**src/rtl/axil_csr_bridge.sv**
```systemverilog
// AXI4-Lite slave that turns PS register accesses into single, handshaked CSR bus cycles.
// It adds address decode, ack timeout, read/write arbitration and a saturating error counter.
module axil_csr_bridge #(
  parameter int ADDR_WIDTH     = 8,
  parameter int DATA_WIDTH     = 32,
  parameter int NUM_REGS       = 64,
  parameter int TIMEOUT_CYCLES = 16,
  parameter int RD_PRIORITY    = 0
) (
  input  logic                    clk,
  input  logic                    rst_n,
  input  logic [ADDR_WIDTH-1:0]   s_axi_awaddr,
  input  logic [2:0]              s_axi_awprot,
  input  logic                    s_axi_awvalid,
  output logic                    s_axi_awready,
  input  logic [DATA_WIDTH-1:0]   s_axi_wdata,
  input  logic [DATA_WIDTH/8-1:0] s_axi_wstrb,
  input  logic                    s_axi_wvalid,
  output logic                    s_axi_wready,
  output logic [1:0]              s_axi_bresp,
  output logic                    s_axi_bvalid,
  input  logic                    s_axi_bready,
  input  logic [ADDR_WIDTH-1:0]   s_axi_araddr,
  input  logic [2:0]              s_axi_arprot,
  input  logic                    s_axi_arvalid,
  output logic                    s_axi_arready,
  output logic [DATA_WIDTH-1:0]   s_axi_rdata,
  output logic [1:0]              s_axi_rresp,
  output logic                    s_axi_rvalid,
  input  logic                    s_axi_rready,
  output logic                    csr_req,
  output logic                    csr_we,
  output logic [ADDR_WIDTH-1:0]   csr_addr,
  output logic [DATA_WIDTH-1:0]   csr_wdata,
  output logic [DATA_WIDTH/8-1:0] csr_wstrb,
  input  logic                    csr_ack,
  input  logic [DATA_WIDTH-1:0]   csr_rdata,
  input  logic                    csr_err,
  output logic [15:0]             err_count,
  output logic [1:0]              dbg_state
);
  localparam int STRB_W = DATA_WIDTH / 8;
  localparam int LSB    = $clog2(STRB_W);
  localparam int IDX_W  = ADDR_WIDTH - LSB;
  localparam int TW     = $clog2(TIMEOUT_CYCLES + 1);
  localparam logic [IDX_W:0] NREG = (IDX_W + 1)'(NUM_REGS);

  typedef enum logic [1:0] {S_IDLE = 2'd0, S_ISSUE = 2'd1, S_RESP = 2'd2} state_t;
  state_t r_state, w_state_nx;

  logic              r_rdy_en;
  logic              r_aw_full, r_w_full, r_ar_full;
  logic [IDX_W-1:0]  r_aw_idx, r_ar_idx, r_op_idx;
  logic [DATA_WIDTH-1:0] r_w_data, r_op_wdata, r_rdata;
  logic [STRB_W-1:0] r_w_strb, r_op_wstrb;
  logic              r_op_we, r_last_wr;
  logic [1:0]        r_resp;
  logic [TW-1:0]     r_timer;
  logic [15:0]       r_err_cnt;

  logic             w_idle, w_wr_rdy, w_rd_rdy, w_pick_rd, w_pick_wr, w_legal, w_tmo, w_hs;
  logic [IDX_W-1:0] w_sel_idx;
  logic             w_unused;

  assign w_unused = ^{s_axi_awprot, s_axi_arprot, s_axi_awaddr[LSB-1:0], s_axi_araddr[LSB-1:0]};

  // Every channel transfers on a cycle where valid && ready are both high at the clock edge;
  // readys never depend on valids, and a raised valid holds its payload until accepted.
  assign w_idle    = (r_state == S_IDLE);
  assign w_wr_rdy  = r_aw_full & r_w_full;
  assign w_rd_rdy  = r_ar_full;
  assign w_pick_rd = w_idle & w_rd_rdy & (!w_wr_rdy | (RD_PRIORITY != 0) | r_last_wr);
  assign w_pick_wr = w_idle & w_wr_rdy & !w_pick_rd;
  assign w_sel_idx = w_pick_rd ? r_ar_idx : r_aw_idx;
  assign w_legal   = ({1'b0, w_sel_idx} < NREG);
  assign w_tmo     = (r_state == S_ISSUE) & !csr_ack & (r_timer == TW'(TIMEOUT_CYCLES - 1));
  assign w_hs      = (r_state == S_RESP) & (r_op_we ? s_axi_bready : s_axi_rready);

  always_ff @(posedge clk or negedge rst_n) begin
    if (!rst_n) r_state <= S_IDLE;
    else        r_state <= w_state_nx;
  end

  always_comb begin
    w_state_nx = r_state;
    case (r_state)
      S_IDLE:  if (w_pick_rd || w_pick_wr)
                 w_state_nx = (!w_legal || (w_pick_wr && r_w_strb == '0)) ? S_RESP : S_ISSUE;
      S_ISSUE: if (csr_ack || w_tmo) w_state_nx = S_RESP;
      S_RESP:  if (w_hs) w_state_nx = S_IDLE;
      default: w_state_nx = S_IDLE;
    endcase
  end

  always_ff @(posedge clk or negedge rst_n) begin
    if (!rst_n) begin
      r_rdy_en   <= 1'b0;
      r_aw_full  <= 1'b0;
      r_w_full   <= 1'b0;
      r_ar_full  <= 1'b0;
      r_aw_idx   <= '0;
      r_ar_idx   <= '0;
      r_w_data   <= '0;
      r_w_strb   <= '0;
      r_op_we    <= 1'b0;
      r_op_idx   <= '0;
      r_op_wdata <= '0;
      r_op_wstrb <= '0;
      r_last_wr  <= 1'b1;
      r_resp     <= 2'b00;
      r_rdata    <= '0;
      r_timer    <= '0;
      r_err_cnt  <= '0;
    end else begin
      r_rdy_en <= 1'b1;
      if (s_axi_awvalid && s_axi_awready) begin
        r_aw_full <= 1'b1;
        r_aw_idx  <= s_axi_awaddr[ADDR_WIDTH-1:LSB];
      end else if (w_pick_wr) r_aw_full <= 1'b0;
      if (s_axi_wvalid && s_axi_wready) begin
        r_w_full <= 1'b1;
        r_w_data <= s_axi_wdata;
        r_w_strb <= s_axi_wstrb;
      end else if (w_pick_wr) r_w_full <= 1'b0;
      if (s_axi_arvalid && s_axi_arready) begin
        r_ar_full <= 1'b1;
        r_ar_idx  <= s_axi_araddr[ADDR_WIDTH-1:LSB];
      end else if (w_pick_rd) r_ar_full <= 1'b0;
      // Launching an op frees its holding regs so the next request can queue behind it.
      if (w_pick_rd || w_pick_wr) begin
        r_op_we    <= w_pick_wr;
        r_op_idx   <= w_sel_idx;
        r_op_wdata <= w_pick_wr ? r_w_data : '0;
        r_op_wstrb <= w_pick_wr ? r_w_strb : '0;
        r_last_wr  <= w_pick_wr;
        r_timer    <= '0;
        r_rdata    <= '0;
        r_resp     <= w_legal ? 2'b00 : 2'b11;
      end
      if (r_state == S_ISSUE) begin
        if (csr_ack) begin
          r_resp <= csr_err ? 2'b10 : 2'b00;
          if (!r_op_we) r_rdata <= csr_rdata;
        end else if (w_tmo) begin
          r_resp  <= 2'b10;
          r_rdata <= '0;
        end else r_timer <= r_timer + 1'b1;
      end
      if (w_hs && r_resp != 2'b00 && r_err_cnt != 16'hFFFF) r_err_cnt <= r_err_cnt + 16'd1;
    end
  end

  assign s_axi_awready = r_rdy_en & !r_aw_full;
  assign s_axi_wready  = r_rdy_en & !r_w_full;
  assign s_axi_arready = r_rdy_en & !r_ar_full;
  assign s_axi_bvalid  = (r_state == S_RESP) & r_op_we;
  assign s_axi_bresp   = r_resp;
  assign s_axi_rvalid  = (r_state == S_RESP) & !r_op_we;
  assign s_axi_rresp   = r_resp;
  assign s_axi_rdata   = r_rdata;
  assign csr_req       = (r_state == S_ISSUE);
  assign csr_we        = r_op_we;
  assign csr_addr      = {r_op_idx, {LSB{1'b0}}};
  assign csr_wdata     = r_op_wdata;
  assign csr_wstrb     = r_op_wstrb;
  assign err_count     = r_err_cnt;
  assign dbg_state     = r_state;
endmodule
```
**config.mk**
```make
export PLATFORM = ihp-sg13g2
export DESIGN_NAME = axil_csr_bridge
export DESIGN_NICKNAME = d
export VERILOG_FILES = /design/src/rtl/axil_csr_bridge.sv
export SDC_FILE = /design/constraint.sdc
export NUM_CORES = 1
export LEC_CHECK = 0
export BUFFER_PORTS_ARGS = -buffer_cell sg13g2_buf_2
export CAP_MARGIN = 20
export CORE_MARGIN = 24
export CORE_UTILIZATION = 47
export DETAILED_ROUTE_END_ITERATION = 8
export PLACE_DENSITY = 0.78
export SYNTH_ARGS = -nofsm -noshare
export SYNTH_HDL_FRONTEND = slang
export SYNTH_SLANG_ARGS = --single-unit
```
**constraint.sdc**
```tcl
create_clock -name clk -period 1.1 [get_ports clk]
set_input_delay 0.055 -clock clk [delete_from_list [all_inputs] [get_ports clk]]
set_output_delay 0.055 -clock clk [all_outputs]
set_load 0.01 [all_outputs]
```
==> metrics.cfg, run 1 <==
[outcome]
status=finished, violations left
violations=max-fanout violations

[floorplan]
start_util_pct=48.34
core-area_um2=23440
nWellTaps=0
ioPinCount=204
die_h_um=203.3
dieArea_um2=41320
num_rows=40
die_w_um=203.3

[placement]
pre_cts_ws_ns=-0.06763
dp_hpwl_mm=19.87
gp_congestion=0.6060
dpl_cell_area_um2=13690
io_buffers=191

[setup_path]
critical_path_arrival_ns=1.34
rrSetupSlack_ns=0.0001
cp_slowest_cell=and4_2
cp_cell_sequence=and4_2 -> nand4_1 -> buf_4 -> nor4_2 -> xor2_1
crit_type=flip-flop to flip-flop
crit_buf_inv=1
rr_endpoint=err_count[12]
start_kind=flip-flop
crit_end=err_count[12]
cp_top_family=simple AND/OR/NAND/NOR gates
crit_path_max_incr_delay_ns=0.19
r2r_cells=5
critPathMaxFanout=8
rr_startpoint=err_count[1]
required_ns=1.34
worstSetupStartpoint=err_count[1]
crit_cells=5
cp-end-kind=flip-flop

[synth]
syn_area_um2=11330
synth_area_leaders=dfrbpq_1 66%, mux2_1 8.2%, a22oi_1 4.0%, a21o_1 3.9%, and2_1 2.8%
synthTopCellsByCount=153 x dfrbpq_1, 55 x inv_1, 51 x mux2_1
seq_area_frac_synth_pct=66.15
yosys.area.top_type=dfrbpq_1
synth_top_area_share_pct=66.15
yosysMostFrequentCell=dfrbpq_1
ys_ff_latch=153
ys_types=35
synth.avg_cell_area_um2=22.22
synth-warning-count=1
netlist_instances=510
synth_ff_type=dfrbpq_1

[timing]
setup_viol=0
hold_viol=0
hold_ws_ns=0.03057
fmax_mhz=909.2
rsz0062_at_grt=yes
fanout_violations=1
finalWorstSetupSlack_ns=0.0001165
tightest_slew_ns=0.2479
slew_headroom_pct=90.11
clock_skew_ns=0.007256
period_share_pct=99.99
slew_viol_final=0
fin_crit_ns=1.100

[clock_network]
clock_path_buffers=3
clk_latency_ns=0.37
cts.sinks=153
cts.clk_slew.worst_paths_ns=0.03
cts-root-buf=buf_8
cts_made_buffers=49
htree_levels=5
cts_tree=built

[drt]
avgViaCountPerCell=5.830
routedWlPerCell_um=31.58
antenna_left=0
drt-total-wl_mm=28.68
drc=0
drt_iter0_drc=362
dr_total_vias=5294
dr.pass1.iters=5

[cells_and_area]
final_nets=1002
syn_to_final_growth_pct=47.95
n_antenna_cell=0
postLayoutCoreUtil_pct=71.52
drive_above_1_share_pct=33.59
fin_area_um2=16770

[global_routing]
grt_pass1_wl_mm=43.20
antenna_found_initial=0
grt-ovfl-total=0
grt_pass1_vias=5685
grt_util_all_layers_pct=9.218
grt_max_degree=17

[worst_hold_path]
hp-class=input pin to flip-flop

[power]
cellPowerDensity_nw_per_um2=1343
ir_drop_v=0.01429
p_leak_nw=596.2

[run]
drv_cap=0

[timing repair]
action	in CTS	in global routing
gates resized for setup	10	16
hold buffers	82	0
setup endpoints to repair	60	57
pin swaps	2	11
setup buffers	5	2
hold endpoints to repair	85	0
[routing by layer]
metal | global-route usage (%) | wire length, um | vias up
Metal5 | 0 | 0 | -
Metal4 | 0.06345 | 621 | 0
Metal3 | 14.12 | 12430 | 116
Metal2 | 23.73 | 15630 | 2517
Metal1 | - | - | 2661
[area by class of cell]
| class | count | area [um2] |
|---|---|---|
| repair buffers | 369 | 4032 |
| multi-input cells | 272 | 3371 |
| clock buffers | 49 | 1504 |
| flip-flops and latches | 153 | 7501 |
| tie cells | 3 | 21.77 |
| clock inverters | 7 | 38.10 |
| fillers | 915 | 6675 |
| inverters | 55 | 299.4 |
[worst min-delay path: cells and delay by family]
family | cells | cell delay (ns)
buffers and inverters | 2 | 0.21
AOI/OAI and AO/OA | 1 | 0.06
and+or+nand+nor | 1 | 0.03
[cell usage in the layout, fill, tap and decap left out, types with 2 or more instances in the layout]
cell	n
dfrbpq_2	3
nand2_1	12
mux2_1	51
nor2_1	7
xnor2_1	4
inv_1	62
nor4_2	6
buf_1	57
dfrbpq_1	150
xor2_1	5
a21oi_1	9
a21o_1	35
nand3_1	3
dlygate4sd3_1	82
buf_8	44
buf_4	6
nor3_1	5
buf_2	213
nand2b_1	2
and3_1	5
and2_1	35
a21oi_2	3
or2_1	4
nor2b_1	7
o21ai_1	15
nor4_1	2
nor3_2	8
a22oi_1	42
nand4_1	4
tielo	2
buf_16	16
[how the worst min path moves through the flow]
stage / to / from / slack (ns) / cells after the start
after floorplan: csr_wdata[0] / rst_n / 0.15 / 0
after global placement: r_w_strb[3] / s_axi_wstrb[3] / 0.25 / 2
after detailed placement: r_w_data[5] / s_axi_wdata[5] / 0.25 / 2
after CTS: r_ar_full / s_axi_arvalid / 0.005 / 4
after global routing: r_ar_full / s_axi_arvalid / 0.03 / 4
final: r_ar_full / s_axi_arvalid / 0.03 / 4
[power by group]
group | total [mW] | switching (mW) | internal [mW]
Combinational | 5.15 | 2.49 | 2.65
Clock | 6.21 | 1.89 | 4.33
Sequential | 11.2 | 0.757 | 10.4
[per-stage QoR]
| stage | cells | TNS, ns | total power [mW] |
|---|---|---|---|
| final | 908 | 0 | 22.52 |
| after global routing | 908 | -0.4677 | 23.43 |
| after CTS | 907 | -0.006102 | 22.43 |
| after detailed placement | 764 | -1.379 | 15.89 |
| after global placement | 763 | -0.5464 | 15.65 |
| after floorplan | 511 | -0.04195 | 13.51 |
[cell families (layout without fill, tap and decap cells)]
logic type | Yosys count | in the layout | share of synthesized area [%]
xor+xnor | 9 | 9 | 1.153
simple gates | 107 | 107 | 9.207
other cells | 2 | 3 | 0.1281
mux | 52 | 52 | 8.343
buf+inv | 83 | 480 | 4.820
compound gates | 104 | 104 | 10.20
flops | 153 | 153 | 66.15
[flip-flops by register name (all words and copies together), names as in the netlist, 4 cells and up]
register     cells
csr_wdata       32
r_w_data        32
s_axi_rdata     32
err_count       16
r_ar_idx         6
r_aw_idx         6
r_op_idx         6
r_timer          5
csr_wstrb        4
r_w_strb         4
Power figures use the tool's default switching activity.
==> inputs of run 2 (changes only) <==
--- a/config.mk
+++ b/config.mk
@@ -5,6 +5,7 @@
 export SDC_FILE = /design/constraint.sdc
 export NUM_CORES = 1
 export LEC_CHECK = 0
+export ABC_AREA = 1
 export BUFFER_PORTS_ARGS = -buffer_cell sg13g2_buf_2
 export CAP_MARGIN = 20
 export CORE_MARGIN = 24
==> metrics.cfg, run 2 <==
[placement]
gp_congestion=0.5876
io_buffers=191
dpl_cell_area_um2=14800
pre_cts_ws_ns=-0.4102
dp_hpwl_mm=21.04

[timing]
setup_viol=48
clock_skew_ns=0.007044
fin_crit_ns=1.512
slew_viol_final=0
fmax_mhz=661.6
fanout_violations=1
fin_setup_tns_ns=-8.868
finalWorstSetupSlack_ns=-0.4115
rsz0062_at_grt=yes
hold_viol=0
slew_headroom_pct=89.09
period_share_pct=137.4
tightest_slew_ns=0.2735
hold_ws_ns=0.05771

[drt]
dr_total_vias=6301
dr.pass1.iters=4
antenna_left=0
drt_iter0_drc=386
avgViaCountPerCell=5.581
drc=0
routedWlPerCell_um=27.81
drt-total-wl_mm=31.40

[setup_path]
start_kind=flip-flop
critical_path_arrival_ns=1.76
required_ns=1.35
cp_cell_sequence=nand2_2 -> nor3_2 -> nand4_1 -> buf_2 -> nor3_2 -> nand4_1 -> buf_2 -> nor3_2 -> nand3_1 -> buf_4 -> nand2_2 -> buf_2 -> nand2_2 -> nand2_1
crit_path_max_incr_delay_ns=0.19
cp_slowest_cell=dfrbpq_2
critPathMaxFanout=4
crit_type=flip-flop to flip-flop
cp-end-kind=flip-flop

[synth]
synth_area_leaders=dfrbpq_1 63%, o21ai_1 6.3%, nand2_1 6.0%, a22oi_1 3.6%, nor2_1 3.4%
seq_area_frac_synth_pct=63.03
synth_top_area_share_pct=63.03
yosysMostFrequentCell=dfrbpq_1
yosys.area.top_type=dfrbpq_1
ys_ff_latch=153
synth-warning-count=1
synthTopCellsByCount=153 x dfrbpq_1, 99 x nand2_1, 82 x o21ai_1
ys_types=27
syn_area_um2=11890
netlist_instances=665
synth.avg_cell_area_um2=17.88
synth_ff_type=dfrbpq_1

[power]
cellPowerDensity_nw_per_um2=1335
power_mw=24.64
ir_drop_v=0.01414
p_leak_nw=588.7

[global_routing]
antenna_found_initial=0
grt_util_all_layers_pct=9.638
grt_pass1_vias=6498
grt_pass1_wl_mm=46.81
grt_max_degree=17
grt-ovfl-total=0

[cells_and_area]
n_antenna_cell=0
final_common_cell=buf_2
final_nets=1222
fin_area_um2=18460
syn_to_final_growth_pct=55.19
layout_common_cells=215 x buf_2, 146 x dfrbpq_1, 101 x buf_1, 85 x dlygate4sd3_1, 82 x o21ai_1
drive_above_1_share_pct=34.28

[clock_network]
cts.clk_slew.worst_paths_ns=0.02
htree_levels=5
cts-root-buf=buf_8
cts_made_buffers=49
cts.sinks=153
cts_tree=built
clock_path_buffers=3
clk_latency_ns=0.37

[outcome]
violations=max-fanout violations, negative setup slack
status=finished, violations left

[floorplan]
dieArea_um2=42880
die_w_um=207.1
core-area_um2=24620
ioPinCount=204
num_rows=41
start_util_pct=48.30
die_h_um=207.1
nWellTaps=0

[run]
drv_cap=0

[worst_hold_path]
hp-class=input pin to flip-flop

## run 2: path summary, 6_finish.rpt
kind / start / endpoint / slack (ns) / depth (start not counted)
max reg2reg: err_count[1] / err_count[0] / -0.41 / 14
min reg2reg: r_timer[4] / r_timer[4] / 0.28 / 2
min: s_axi_wvalid / r_w_data[1] / 0.06 / 5
max in group asynchronous: rst_n / s_axi_rdata[31] / 0.27 / 4
max: err_count[1] / err_count[0] / -0.41 / 14
min in group asynchronous: rst_n / csr_wdata[16] / 0.33 / 2
## run 2: layout make-up
cell class                 instances  area, um2
multi-input combinational        402       3859
clock buffer                      50       1511
fill                             918       6165
tie                                3      21.77
timing repair buffer             443       5113
inverter                          71      406.4
clock inverter                     7      38.10
sequential                       153       7508
## run 2: worst max-delay path, delay by kind of cell (launching register included)
kind | cells | cell delay [ns]
buffers and inverters | 4 | 0.42
DFF | 1 | 0.19
and+or+nand+nor | 10 | 0.77
## run 2: logic make-up (layout without fill, tap and decap cells)
logic type      count (synthesis)  count (layout)  synth area share [%]
buf+inv                       108             571                 5.798
other cells                     2               3                0.1221
xor+xnor                       14              14                 1.709
compound gates                163             163                 13.03
mux                            12              12                 1.831
flops                         153             153                 63.03
simple gates                  213             213                 14.48
## run 2: power breakdown
part	switching, mW	internal, mW	total (mW)
clock network	1.87	4.34	6.21
registers	0.786	10.6	11.3
logic	3.44	3.65	7.09
total	6.10	18.5	24.6
## run 2: routing by layer
metal	wire length, um	share of wire (%)	vias up	global-route usage [%]
Metal5	0	0	-	0
Metal4	1047	3.3	0	0.3513
Metal3	13140	42	175	14.48
Metal2	17210	55	2865	24.90
Metal1	-	-	3261	-
## run 2: through the flow
stage               instances  util [%]
CTS                      1131     74.01
finish                   1129     74.96
global placement          971     60.11
global route             1129     74.96
floorplan                 666         -
detailed placement        971     60.11
## run 2: what timing repair did
| action | CTS | global route |
|---|---|---|
| gates resized for setup | 47 | 49 |
| pin swaps | 14 | 12 |
| gates cloned | 0 | 0 |
| hold endpoints to repair | 84 | 0 |
| setup buffers | 21 | 6 |
| setup endpoints to repair | 94 | 118 |
| hold buffers | 85 | 0 |
==> inputs of run 3 (changes only) <==
--- a/config.mk
+++ b/config.mk
@@ -5,13 +5,14 @@
 export SDC_FILE = /design/constraint.sdc
 export NUM_CORES = 1
 export LEC_CHECK = 0
-export ABC_AREA = 1
+export ABC_AREA = 0
 export BUFFER_PORTS_ARGS = -buffer_cell sg13g2_buf_2
 export CAP_MARGIN = 20
 export CORE_MARGIN = 24
 export CORE_UTILIZATION = 47
 export DETAILED_ROUTE_END_ITERATION = 8
 export PLACE_DENSITY = 0.78
+export RECOVER_POWER = 100
 export SYNTH_ARGS = -nofsm -noshare
 export SYNTH_HDL_FRONTEND = slang
 export SYNTH_SLANG_ARGS = --single-unit
==> metrics.cfg, run 3 (same netlist as run 1, synthesis figures left out) <==
[outcome]
status=finished, violations left
violations=max-fanout violations, negative setup slack

[timing]
hold_viol=0
period_share_pct=100.9
fmax_mhz=900.9
clock_skew_ns=0.006771
slew_viol_final=0
fanout_violations=1
fin_setup_tns_ns=-0.01215
fin_crit_ns=1.110
tightest_slew_ns=0.2520
slew_headroom_pct=89.95
finalWorstSetupSlack_ns=-0.009954
rsz0062_at_grt=yes
setup_viol=3

[setup_path]
cp-end-kind=flip-flop
crit_type=flip-flop to flip-flop
rr_startpoint=dbg_state[0]
critical_path_arrival_ns=1.36
start_kind=flip-flop
r2r_cells=6
rrSetupSlack_ns=-0.01
required_ns=1.35
critPathMaxFanout=8
rr_endpoint=csr_wdata[1]

[clock_network]
cts.clk_slew.worst_paths_ns=0.03
cts_made_buffers=49
cts-root-buf=buf_8
clk_latency_ns=0.37
clock_path_buffers=3
cts_tree=built
htree_levels=5
cts.sinks=153

[cells_and_area]
drive_above_1_share_pct=21.37
n_antenna_cell=0
layout_common_cells=166 x buf_1, 150 x dfrbpq_1, 105 x buf_2, 82 x dlygate4sd3_1, 62 x inv_1
stdcell_count=908
syn_to_final_growth_pct=45.95
postLayoutCoreUtil_pct=70.56
final_nets=1002
final_common_cell=buf_1
fin_area_um2=16540

[drt]
dr_total_vias=5277
antenna_left=0
avgViaCountPerCell=5.812
dr.pass1.iters=5
drc=0
drt_iter0_drc=333
drt-total-wl_mm=28.55
routedWlPerCell_um=31.45

[placement]
dp_hpwl_mm=19.87
io_buffers=191
dpl_cell_area_um2=13690
gp_congestion=0.6060
dp_cells=764

[power]
power_mw=22.27
p_leak_nw=593.9
ir_drop_v=0.01729
seqPwrFrac_pct=50.0
p_sw_mw=5.117
combPwrFrac_pct=22.1
clock_power_share_pct=27.9
p_sw_share_pct=22.97
cellPowerDensity_nw_per_um2=1347
p_int_mw=17.16

[global_routing]
antenna_found_initial=0
grt_pass1_vias=5685
grt_max_degree=17
grt_pass1_wl_mm=43.20
grt-ovfl-total=0
grt_util_all_layers_pct=9.218

[worst_hold_path]
hp-class=input pin to flip-flop
hp-start=s_axi_awvalid
hold_path_end=r_aw_full
hold_depth=4

[floorplan]
ioPinCount=204
start_util_pct=48.34
num_rows=40
core-area_um2=23440
dieArea_um2=41320
die_w_um=203.3
nWellTaps=0
die_h_um=203.3

[run]
drv_cap=0

[run 3: area by class of cell]
type | count | area, um2
clock buffers | 49 | 1504
repair buffers | 369 | 3819
multi-input cells | 272 | 3357
tie cells | 3 | 21.77
clock inverters | 7 | 38.10
inverters | 55 | 299.4
fillers | 972 | 6902
flip-flops and latches | 153 | 7501
[run 3: worst max path at each step]
stage                      start         endpoint  slack, ns
floorplan           err_count[1]    err_count[11]      -0.02
global placement    dbg_state[0]  s_axi_rdata[14]      -0.03
detailed placement  dbg_state[1]  s_axi_rdata[22]      -0.07
CTS                 err_count[3]     err_count[7]     -0.003
global route           r_aw_full     csr_wdata[1]      -0.07
finish              dbg_state[0]     csr_wdata[1]      -0.01
[run 3: per-stage QoR]
stage	worst slack (ns)	hold WS, ns
after global placement	-0.02605	0.2468
after detailed placement	-0.06763	0.2486
after global routing	-0.06990	0.09738
final	-0.009954	0.1122
after floorplan	-0.02123	0.1520
after CTS	-0.003306	0.005379
[run 3: metal layers]
layer,track usage [%],wire [um]
Metal2,23.73,15550
Metal3,14.12,12390
Metal4,0.06345,610
Metal5,0,0
[run 3: power groups by stage]
stage / combinational, mW / clock (mW) / sequential, mW
floorplan: 2.31 / 0 / 11.2
global placement: 4.55 / 0 / 11.1
detailed placement: 4.71 / 0 / 11.2
CTS: 5.04 / 6.25 / 11.1
global route: 5.36 / 6.53 / 11.3
finish: 4.92 / 6.22 / 11.1
[run 3: repair_timing]
| action | in CTS | in global routing |
|---|---|---|
| pin swaps | 2 | 11 |
| gates resized for setup | 10 | 16 |
| hold buffers | 82 | 0 |
| endpoints found under the hold margin | 85 | 0 |
| endpoints found under the setup margin | 60 | 57 |
| setup buffers | 5 | 2 |
[run 3: critical path, cell delays in order, from the launching register on]
cell      delay [ns]
dfrbpq_2        0.20
or2_1           0.15
nor3_1          0.24
buf_8           0.16
buf_1           0.12
a22oi_1         0.07
inv_1           0.05
